**config.mk**
```make
export PLATFORM = ihp-sg13g2
export DESIGN_NAME = tdm_mux
export DESIGN_NICKNAME = d
export VERILOG_FILES = /design/src/rtl/tdm_mux.sv
export SDC_FILE = /design/constraint.sdc
export NUM_CORES = 1
export LEC_CHECK = 0
export BUFFER_PORTS_ARGS = -buffer_cell sg13g2_buf_2
export CORE_UTILIZATION = 30
export DETAILED_ROUTE_END_ITERATION = 8
export GPL_ROUTABILITY_DRIVEN = 0
export PLACE_DENSITY = 0.62
export SLEW_MARGIN = 5
export SYNTH_ARGS = -nofsm -noshare
export SYNTH_HDL_FRONTEND = slang
export SYNTH_SLANG_ARGS = --single-unit
export TNS_END_PERCENT = 100
```
**constraint.sdc**
```tcl
create_clock -name clk -period 1.3 [get_ports clk]
set_input_delay 0.13 -clock clk [delete_from_list [all_inputs] [get_ports clk]]
set_output_delay 0.13 -clock clk [all_outputs]
set_load 0.02 [all_outputs]
```
**src/rtl/tdm_mux.sv**
```systemverilog
// Time-division multiplexer. It picks one channel of a packed input bus,
// chosen either by a manual select or by an internal scan pointer. It then
// presents the registered sample until the consumer accepts it.
//
// Handshake: a transfer completes at a rising edge where valid and ready
// are both 1. While valid=1 and ready=0, y and ch hold steady. valid never
// drops before its transfer is accepted. ready may be asserted at any time
// and has no effect while valid=0.
module tdm_mux #(
    parameter int N_CH = 16,
    parameter int W    = 1,
    parameter int GAP  = 0,
    localparam int SW  = $clog2(N_CH)
) (
    input  logic              clk,
    input  logic              rst,
    input  logic [N_CH*W-1:0] a,
    input  logic [SW-1:0]     s,
    input  logic              mode,
    input  logic              en,
    input  logic              ready,
    output logic [W-1:0]      y,
    output logic [SW-1:0]     ch,
    output logic              valid,
    output logic              scan_done
);

    typedef enum logic [1:0] {
        ST_IDLE = 2'd0,
        ST_PRES = 2'd1,
        ST_GAP  = 2'd2
    } state_t;

    // The gap counter is preloaded with GAP-1 so that GAP cycles pass with valid low.
    localparam logic [3:0]    GAP_LOAD = (GAP > 0) ? 4'(GAP - 1) : 4'd0;
    localparam logic [SW-1:0] LAST_CH  = SW'(N_CH - 1);

    state_t          state_q, state_d;
    logic [3:0]      gap_cnt_q, gap_cnt_d;
    logic [SW-1:0]   ptr_q, ptr_d;
    logic [W-1:0]    y_q, y_d;
    logic [SW-1:0]   ch_q, ch_d;
    logic            scan_done_q, scan_done_d;
    logic            handshake;
    logic            capture;
    logic [SW-1:0]   sel;

    assign handshake = (state_q == ST_PRES) && ready;

    // Next-state logic: decides when to capture a new sample and how to sequence the idle gap.
    always_comb begin
        state_d   = state_q;
        gap_cnt_d = gap_cnt_q;
        capture   = 1'b0;
        case (state_q)
            ST_IDLE: begin
                if (en) begin
                    capture = 1'b1;
                    state_d = ST_PRES;
                end
            end
            ST_PRES: begin
                if (ready) begin
                    if (GAP == 0) begin
                        if (en) begin
                            capture = 1'b1;
                        end else begin
                            state_d = ST_IDLE;
                        end
                    end else begin
                        state_d   = ST_GAP;
                        gap_cnt_d = GAP_LOAD;
                    end
                end
            end
            ST_GAP: begin
                if (gap_cnt_q == 4'd0) begin
                    if (en) begin
                        capture = 1'b1;
                        state_d = ST_PRES;
                    end else begin
                        state_d = ST_IDLE;
                    end
                end else begin
                    gap_cnt_d = gap_cnt_q - 4'd1;
                end
            end
            default: state_d = ST_IDLE;
        endcase
    end

    // Datapath: the scan pointer moves first, so a capture on the same edge already uses the next channel.
    always_comb begin
        ptr_d       = ptr_q;
        y_d         = y_q;
        ch_d        = ch_q;
        scan_done_d = 1'b0;
        if (handshake && mode) begin
            ptr_d       = ptr_q + 1'b1;
            scan_done_d = (ch_q == LAST_CH);
        end
        sel = mode ? ptr_d : s;
        if (capture) begin
            y_d  = a[int'(sel)*W +: W];
            ch_d = sel;
        end
    end

    // Output decode: a transfer is presented exactly while in the PRES state.
    always_comb begin
        valid = (state_q == ST_PRES);
    end

    // State register with synchronous reset; reset discards any pending transfer.
    always_ff @(posedge clk) begin
        if (rst) begin
            state_q     <= ST_IDLE;
            gap_cnt_q   <= 4'd0;
            ptr_q       <= '0;
            y_q         <= '0;
            ch_q        <= '0;
            scan_done_q <= 1'b0;
        end else begin
            state_q     <= state_d;
            gap_cnt_q   <= gap_cnt_d;
            ptr_q       <= ptr_d;
            y_q         <= y_d;
            ch_q        <= ch_d;
            scan_done_q <= scan_done_d;
        end
    end

    assign y         = y_q;
    assign ch        = ch_q;
    assign scan_done = scan_done_q;

endmodule

```
==> impl_metrics.json, run 1 <==
{
  "cts_tree": "done",
  "antennaDiodeCount": 0,
  "ir_drop_uv": 4320,
  "criticalPathCategory": "reg -> reg",
  "coreArea_mm2": 0.00524,
  "worstHoldPathType": "in -> reg",
  "r2r_setup_slack_ns": 0.04,
  "reg2reg_to": "y$_SDFFE_PP0P_",
  "worstHoldStart": "rst",
  "clk_latency_ns": 0.17,
  "clockRootBuffer": "buf_4",
  "dieArea_mm2": 0.0118,
  "clock_skew_ns": 0.00593,
  "rows": 19,
  "status": "finished clean",
  "grtUsageTotal": 0.0454,
  "grt_pass1_wl_mm": 6.18,
  "layout-drive-gt1-share": 0.255,
  "netlist-cell-type-count": 31,
  "max-slew-margin-rel": 0.929,
  "layout_commonest_cell": "buf_2",
  "arrival_ns": 1.31,
  "drt_wl_total_mm": 3.86,
  "syn_area_per_cell_um2": 13.8,
  "min_to": "ptr_q[2]$_SDFF_PP0_",
  "vias": 997,
  "fin_crit_ns": 1.26,
  "dp_hpwl_mm": 3.11,
  "fin_crit_sh": 0.968,
  "wl_metal3_mm": 1.79,
  "cts_buffers": 3,
  "dr.pass1.iters": 4,
  "postRouteAntennaNets": 0,
  "grt.overflow.total": 0,
  "yosysWarnings": 1,
  "leakage_uw": 0.196,
  "grt_pass1_vias": 1067,
  "synth-seq-cells": 11,
  "via_per_inst": 5.42,
  "hold_depth": 2,
  "tightest_slew_ns": 0.177,
  "tap_cells": 0,
  "drv_fanout": 0,
  "cts_buffer_depth": 2,
  "maxCapViolCount": 0,
  "io_buffer_count": 31,
  "antenna_found_initial": 0,
  "finalHoldViolCount": 0,
  "htree_num_levels": 1,
  "fp.dieH_um": 108,
  "slew_viol_final": 0,
  "drt_iter0_drc": 50,
  "synthCells": 117,
  "fp.dieW_um": 108,
  "cts.sinks": 11,
  "setup_viol": 0,
  "power_uw": 785,
  "final_cell_mix": "34 x buf_2, 23 x buf_1, 11 x nand2_1, 11 x tiehi, 10 x nor2_1",
  "clkTransAtPathRegs_ns": 0.05,
  "io_pins": 32,
  "final_util": 0.418,
  "netlist_area_mm2": 0.00162,
  "cp_max_fo": 7,
  "final_area_mm2": 0.00219,
  "wl_per_cell_um": 21.0,
  "numPlacedInstances": 167,
  "fmaxAchievable_ghz": 0.794,
  "cp_data_required_time_ns": 1.36,
  "end_kind": "flip-flop",
  "grt_max_degree": 9,
  "syn_to_final_growth_pct": 35.4,
  "cp-start-kind": "flip-flop",
  "dpl_cell_area_mm2": 0.00202,
  "drc": 0,
  "synth-seq-area-share": 0.333,
  "final_cells": 184,
  "initial_core_util": 0.309,
  "dr_wl_metal4_um": 31,
  "r2r_cells": 8,
  "rr_startpoint": "ptr_q[0]$_SDFF_PP0_",
  "finalNetCount": 210,
  "wl_metal2_mm": 2.05,
  "p_per_area_mw_per_mm2": 358,
  "rsz0062_at_grt": "true"
}
## metrics by stage
stage / hold WS, ns / setup WS [ns] / setup TNS (ns)
6_report: 0.100 / 0.0413 / 0
5_1_grt: 0.0929 / -0.0712 / -0.0712
4_1_cts: 0.0994 / 0.00206 / 0
3_5_place_dp: 0.284 / -0.0160 / -0.0160
3_3_place_gp: 0.286 / 0.0260 / 0
2_1_floorplan: 0.233 / 0.0284 / 0
## final cells by class
cell class / count / area, um2
clock buffers: 3 / 43.5
clock inverters: 1 / 5.44
fillers: 359 / 3050
inverters: 7 / 38.1
multi-input cells: 94 / 1010
flip-flops and latches: 11 / 544
tie cells: 11 / 79.8
repair buffers: 57 / 475
## repair_timing
item	CTS	global route
hold endpoints to repair	0	0
pin swaps	1	8
setup buffers	2	11
resized for setup	1	7
setup endpoints to repair	1	1
hold buffers	0	0
## registers in the layout, summed over array words and instances, names as in the netlist
name / flops
y: 1
state_q: 1
ch: 4
scan_done: 1
ptr_q: 4
## Yosys cell counts (all sizes together)
cell type,n,share of area
a21o,2,0.016
a21oi,10,0.059
a221oi,5,0.045
a22oi,2,0.013
and2,3,0.017
and3,1,0.0078
and4,1,0.0090
buf,4,0.033
dfrbpq,11,0.33
inv,7,0.024
mux2,5,0.056
mux4,1,0.024
nand2,12,0.054
nand2b,7,0.039
nand3,3,0.017
nand3b,2,0.016
nand4,2,0.013
nor2,11,0.052
nor2b,5,0.028
nor3,5,0.028
nor4,2,0.013
o21ai,9,0.050
or2,1,0.0056
or3,1,0.0078
tiehi,1,0.0045
xnor2,3,0.027
xor2,1,0.0090
## how the worst max path moves through the flow
stage	startpoint	end
final	ptr_q[0]$_SDFF_PP0_	y$_SDFFE_PP0P_
after CTS	ptr_q[0]$_SDFF_PP0_	y$_SDFFE_PP0P_
after global routing	ptr_q[0]$_SDFF_PP0_	y$_SDFFE_PP0P_
after detailed placement	ptr_q[0]$_SDFF_PP0_	y$_SDFFE_PP0P_
after floorplan	state_q[0]$_SDFFE_PP0P_	y$_SDFFE_PP0P_
after global placement	ptr_q[0]$_SDFF_PP0_	y$_SDFFE_PP0P_
## report_power, final
part           total, uW  internal (uW)  switching [uW]
sequential           478            472            6.11
combinational        140           69.3            70.6
clock                167           87.3            79.1
## worst max-delay path, stage by stage, from the launching register on
cell and delay (ns):
dfrbpq_2 0.22, nand4_1 0.16, buf_2 0.15, buf_1 0.08
and2_1 0.08, o21ai_1 0.09, a221oi_1 0.11, nor4_2 0.13
a21o_1 0.12
## per-layer routing
layer,GRT usage,up-vias,share of wire
Metal1,-,545,-
Metal4,0,0,0.0080
Metal5,0,-,0
Metal3,0.0752,6,0.46
Metal2,0.111,446,0.53
## cells by family (layout without fill, tap and decap cells)
logic type	after synthesis	after routing	share of synthesized area
buffers and inverters	11	68	0.0561
XOR/XNOR	4	4	0.0359
AO/OA/AOI/OAI	28	28	0.184
other	1	11	0.00448
multiplexers	6	6	0.0796
AND/OR/NAND/NOR	56	56	0.307
flip-flops	11	11	0.333
No activity file was read; power rests on OpenSTA's default activity.
==> run 2, diff against run 1 <==
--- a/config.mk
+++ b/config.mk
@@ -5,11 +5,11 @@
 export SDC_FILE = /design/constraint.sdc
 export NUM_CORES = 1
 export LEC_CHECK = 0
-export BUFFER_PORTS_ARGS = -buffer_cell sg13g2_buf_2
 export CORE_UTILIZATION = 30
 export DETAILED_ROUTE_END_ITERATION = 8
+export DONT_BUFFER_PORTS = 1
 export GPL_ROUTABILITY_DRIVEN = 0
-export PLACE_DENSITY = 0.62
+export PLACE_DENSITY = 0.54
 export SLEW_MARGIN = 5
 export SYNTH_ARGS = -nofsm -noshare
 export SYNTH_HDL_FRONTEND = slang
==> run 2 against run 1 <==
Effect of this change:
- the flow now finishes with violations (negative setup slack)
- final cell count shrank 22%
- routed wire length shrank 1.9%
- sequential power grew 1%
- clock power is essentially flat
- total power shrank 5.2%
- sequential share of layout area grew 4.7 points
- via count shrank 7.1%
- largest cell class unchanged
- clock-buffer cell count is the same
- sequential cell count is the same
- first-iteration DRC count grew 24%
- die area is the same
==> impl_metrics.json, run 2 (synthesis gave the netlist of run 1 again) <==
{
  "fin_crit_ns": 1.31,
  "worstHoldPathType": "in -> reg",
  "drv_fanout": 0,
  "fp.dieH_um": 108,
  "antennaDiodeCount": 0,
  "criticalPathCategory": "reg -> reg",
  "tightest_slew_ns": 0.184,
  "power_uw": 744,
  "clk_latency_ns": 0.17,
  "end_kind": "flip-flop",
  "layout_commonest_cell": "buf_1",
  "final_cell_mix": "15 x buf_1, 12 x nand2_1, 11 x tiehi",
  "rows": 19,
  "wl_per_cell_um": 26.3,
  "arrival_ns": 1.37,
  "grt_max_degree": 13,
  "clock_skew_ns": 0.00106,
  "finalHoldViolCount": 0,
  "dpl_cell_area_mm2": 0.00172,
  "rsz0062_at_grt": "true",
  "via_per_inst": 6.43,
  "drt_iter0_drc": 62,
  "vias": 926,
  "fmaxAchievable_ghz": 0.766,
  "leakage_uw": 0.214,
  "rr_startpoint": "ptr_q[0]$_SDFF_PP0_",
  "critPathCapture": "y$_SDFFE_PP0P_",
  "cts_buffer_depth": 2,
  "initial_core_util": 0.309,
  "slew_viol_final": 0,
  "r2r_setup_slack_ns": -0.006,
  "fillers": 369,
  "status": "complete, but fails checks",
  "grt_pass1_wl_mm": 5.83,
  "syn_to_final_growth_pct": 13.6,
  "cp-start-kind": "flip-flop",
  "dieArea_mm2": 0.0118,
  "dp_hpwl_mm": 3.01,
  "cts_buffers": 3,
  "worst_slack_ns": -0.00597,
  "final_area_mm2": 0.00184,
  "layout-drive-gt1-share": 0.0903,
  "cp_data_required_time_ns": 1.36,
  "coreArea_mm2": 0.00524,
  "cts_tree": "done",
  "violations": "negative setup slack",
  "clkTransAtPathRegs_ns": 0.05,
  "tap_cells": 0,
  "drt_wl_total_mm": 3.79,
  "grt_pass1_vias": 914,
  "hold_buffers": 0,
  "ir_drop_uv": 8890,
  "crit_start": "ptr_q[0]$_SDFF_PP0_",
  "max-slew-margin-rel": 0.927,
  "p_per_area_mw_per_mm2": 405,
  "antenna_found_initial": 0,
  "grtUsageTotal": 0.0437,
  "drc": 0,
  "dr.pass1.iters": 4,
  "clockRootBuffer": "buf_4",
  "cts.sinks": 11,
  "grt.overflow.total": 0,
  "maxCapViolCount": 0,
  "htree_num_levels": 1,
  "io_buffer_count": 0,
  "io_pins": 32,
  "r2r_cells": 8,
  "finalNetCount": 170,
  "fp.dieW_um": 108,
  "fin_crit_sh": 1.00,
  "postRouteAntennaNets": 0,
  "worst_hold_slack_ns": 0.00681,
  "cp_max_fo": 6,
  "reg2reg_to": "y$_SDFFE_PP0P_",
  "setup_viol": 1
}
[run 2: changes by cell type in the layout (fill, tap and decap cells not counted)]
cell,delta
dfrbpq_2,-1
dfrbpq_1,+1
buf_2,-32
buf_1,-8
nand2_1,+1
nand2_2,-1
[run 2: where the power goes]
group,internal (uW),switching (uW)
registers,472,12.6
logic,43.6,46.4
clock network,87.4,81.6
total,603,141
[run 2: per-stage QoR]
step | util | cells | setup slack (ns) | setup TNS, ns
after floorplan | - | 127 | 0.0284 | 0
after global placement | 0.328 | 134 | 0.0287 | 0
after detailed placement | 0.328 | 134 | -0.0119 | -0.0119
after CTS | 0.342 | 141 | 0.0122 | 0
after global routing | 0.351 | 144 | -0.0846 | -0.0846
final | 0.351 | 144 | -0.00597 | -0.00597
[run 2: area by class of cell]
class	instances	area, um2	area share
repair buffers	17	127	0.0691
clock inverters	1	5.44	0.00296
multi-input cells	94	1000	0.545
inverters	7	38.1	0.0207
tie cells	11	79.8	0.0434
flip-flops and latches	11	543	0.295
clock buffers	3	43.5	0.0237
[run 2: worst max-delay path, stage by stage, from the launching register on]
cell and delay (ns):
dfrbpq_2 0.22, and4_2 0.21, a21oi_1 0.10, a22oi_1 0.17, buf_2 0.12, mux4_1 0.13, nor2_2 0.06, o21ai_1 0.07
a21o_1 0.12
[run 2: worst min path at each step]
| stage | slack, ns | start | cells past startpoint | endpoint |
|---|---|---|---|---|
| global placement | 0.19 | rst | 1 | state_q[0]$_SDFFE_PP0P_ |
| CTS | 0.009 | rst | 1 | ptr_q[2]$_SDFF_PP0_ |
| detailed placement | 0.19 | rst | 1 | state_q[0]$_SDFFE_PP0P_ |
| global route | 0.008 | rst | 1 | state_q[0]$_SDFFE_PP0P_ |
| finish | 0.007 | rst | 1 | ptr_q[2]$_SDFF_PP0_ |
| floorplan | 0.23 | en | 2 | state_q[0]$_SDFFE_PP0P_ |
[run 2: timing repair]
action | in CTS | in global routing
gates resized for setup | 1 | 4
endpoints found under the setup margin | 1 | 1
pin swaps | 0 | 6
setup buffers | 3 | 3
[run 2: routing by layer]
layer   vias to the layer above  track usage  routed length [um]  share of wire
Metal5                        -            0                   0              0
Metal4                        0            0                  82          0.022
Metal3                       14       0.0596                1530           0.40
Metal2                      444        0.124                2180           0.57
Metal1                      468            -                   -              -
==> run 3, diff against run 2 <==
--- a/config.mk
+++ b/config.mk
@@ -9,7 +9,9 @@
 export DETAILED_ROUTE_END_ITERATION = 8
 export DONT_BUFFER_PORTS = 1
 export GPL_ROUTABILITY_DRIVEN = 0
+export HOLD_SLACK_MARGIN = 0.12
 export PLACE_DENSITY = 0.54
+export SKIP_LAST_GASP = 1
 export SLEW_MARGIN = 5
 export SYNTH_ARGS = -nofsm -noshare
 export SYNTH_HDL_FRONTEND = slang
==> run 3 against run 2 <==
Effect of this change:
- the flow now finishes without violations
- first-iteration DRC count decreased by 26%
- critical path depth unchanged
- final cell count increased by 3.5%
- via count increased by 1.3%
- clock power rose by 2%
- register-to-register slack is essentially flat
- core utilization is 1.4 points higher
- sequential cell count stayed put
- global-route usage rose by 0.061 points
- combinational power is 12% higher
- final area rose by 3.9%
- critical path type unchanged
- largest cell class unchanged
==> impl_metrics.json, run 3 (synthesis gave the netlist of run 1 again) <==
{
  "fmaxAchievable_ghz": 0.770,
  "worstHoldStart": "mode",
  "coreArea_mm2": 0.00524,
  "drc": 0,
  "clkTransAtPathRegs_ns": 0.05,
  "clock_skew_ns": 0.00388,
  "htree_num_levels": 1,
  "arrival_ns": 1.36,
  "vias": 938,
  "r2r_setup_slack_ns": 0.0009,
  "clk_latency_ns": 0.17,
  "initial_core_util": 0.309,
  "grt_pass1_wl_mm": 5.92,
  "finalHoldViolCount": 0,
  "ir_drop_uv": 6710,
  "cts_buffer_depth": 2,
  "max-slew-margin-rel": 0.928,
  "p_per_area_mw_per_mm2": 397,
  "fillers": 366,
  "grtUsageTotal": 0.0444,
  "worst_hold_slack_ns": 0.171,
  "postRouteAntennaNets": 0,
  "dr.pass1.iters": 4,
  "slew_viol_final": 0,
  "layout-drive-gt1-share": 0.0872,
  "dp_hpwl_mm": 3.01,
  "layout_commonest_cell": "buf_1",
  "cp_max_fo": 6,
  "power_uw": 758,
  "rows": 19,
  "final_cell_mix": "16 x buf_1, 12 x nand2_1, 11 x tiehi",
  "antennaDiodeCount": 0,
  "dieArea_mm2": 0.0118,
  "drt_wl_total_mm": 3.88,
  "status": "finished clean",
  "setup_viol": 0,
  "fp.dieW_um": 108,
  "end_kind": "flip-flop",
  "cts_tree": "done",
  "cp_data_required_time_ns": 1.36,
  "tap_cells": 0,
  "grt_pass1_vias": 941,
  "multi_input_comb_area_mm2": 0.00100,
  "drt_iter0_drc": 46,
  "fin_crit_ns": 1.30,
  "syn_to_final_growth_pct": 18.0,
  "fin_crit_sh": 0.999,
  "grt.overflow.total": 0,
  "drv_fanout": 0,
  "crit_start": "ptr_q[0]$_SDFF_PP0_",
  "rr_startpoint": "ptr_q[0]$_SDFF_PP0_",
  "io_pins": 32,
  "antenna_found_initial": 0,
  "grt_max_degree": 12,
  "clockRootBuffer": "buf_4",
  "cts.sinks": 11,
  "cts_buffers": 3,
  "wl_per_cell_um": 26.0,
  "via_per_inst": 6.30,
  "criticalPathCategory": "reg -> reg",
  "maxCapViolCount": 0,
  "fp.dieH_um": 108,
  "io_buffer_count": 0,
  "leakage_uw": 0.211,
  "worstHoldPathType": "in -> reg",
  "cp-start-kind": "flip-flop",
  "seq_area_um2": 543,
  "finalNetCount": 175,
  "tightest_slew_ns": 0.181,
  "rsz0062_at_grt": "true"
}
run 3: timing repair:
action,CTS,global route
setup buffers,3,3
gates cloned,0,0
gates resized for setup,1,4
pin swaps,0,6
hold endpoints to repair,10,0
setup endpoints to repair,1,1
hold buffers,4,0
run 3: layout make-up:
| cell class | instances | share of cell area |
|---|---|---|
| repair buffers | 22 | 0.104 |
| multi-input cells | 94 | 0.524 |
| clock buffers | 3 | 0.0228 |
| clock inverters | 1 | 0.00285 |
| flip-flops and latches | 11 | 0.284 |
| inverters | 7 | 0.0199 |
| tie cells | 11 | 0.0418 |
run 3: per-stage QoR:
stage / cells / utilization / area, um2 / setup TNS, ns / setup slack, ns
detailed placement: 134 / 0.328 / 1720 / -0.0119 / -0.0119
global placement: 134 / 0.328 / 1720 / 0 / 0.0287
floorplan: 127 / - / 1690 / 0 / 0.0284
finish: 149 / 0.365 / 1910 / 0 / 0.000894
global route: 149 / 0.365 / 1910 / -0.0846 / -0.0846
CTS: 145 / 0.355 / 1860 / 0 / 0.0122
run 3: power breakdown:
part	switching, uW	internal, uW
registers	12.4	472
logic	50.4	50.1
clock network	85.6	87.5
run 3: critical path, stage by stage (launching register included):
cell and delay [ns]:
dfrbpq_2 0.22, and4_2 0.21, a21oi_1 0.10, a22oi_1 0.17, buf_2 0.12, mux4_1 0.13, nor2_2 0.06, o21ai_1 0.07
a21o_1 0.12
run 3: final timing paths:
path,end,depth (start not counted)
setup reg to reg,y$_SDFFE_PP0P_,8
setup / recovery,y$_SDFFE_PP0P_,8
hold reg to reg,scan_done$_SDFF_PP0_,2
hold / removal,ptr_q[2]$_SDFF_PP0_,3
run 3: routing by layer:
layer	global-route usage	wire (um)	up-vias
Metal5	0	0	-
Metal4	0	77	0
Metal3	0.0611	1560	16
Metal2	0.125	2250	445
Metal1	-	-	477
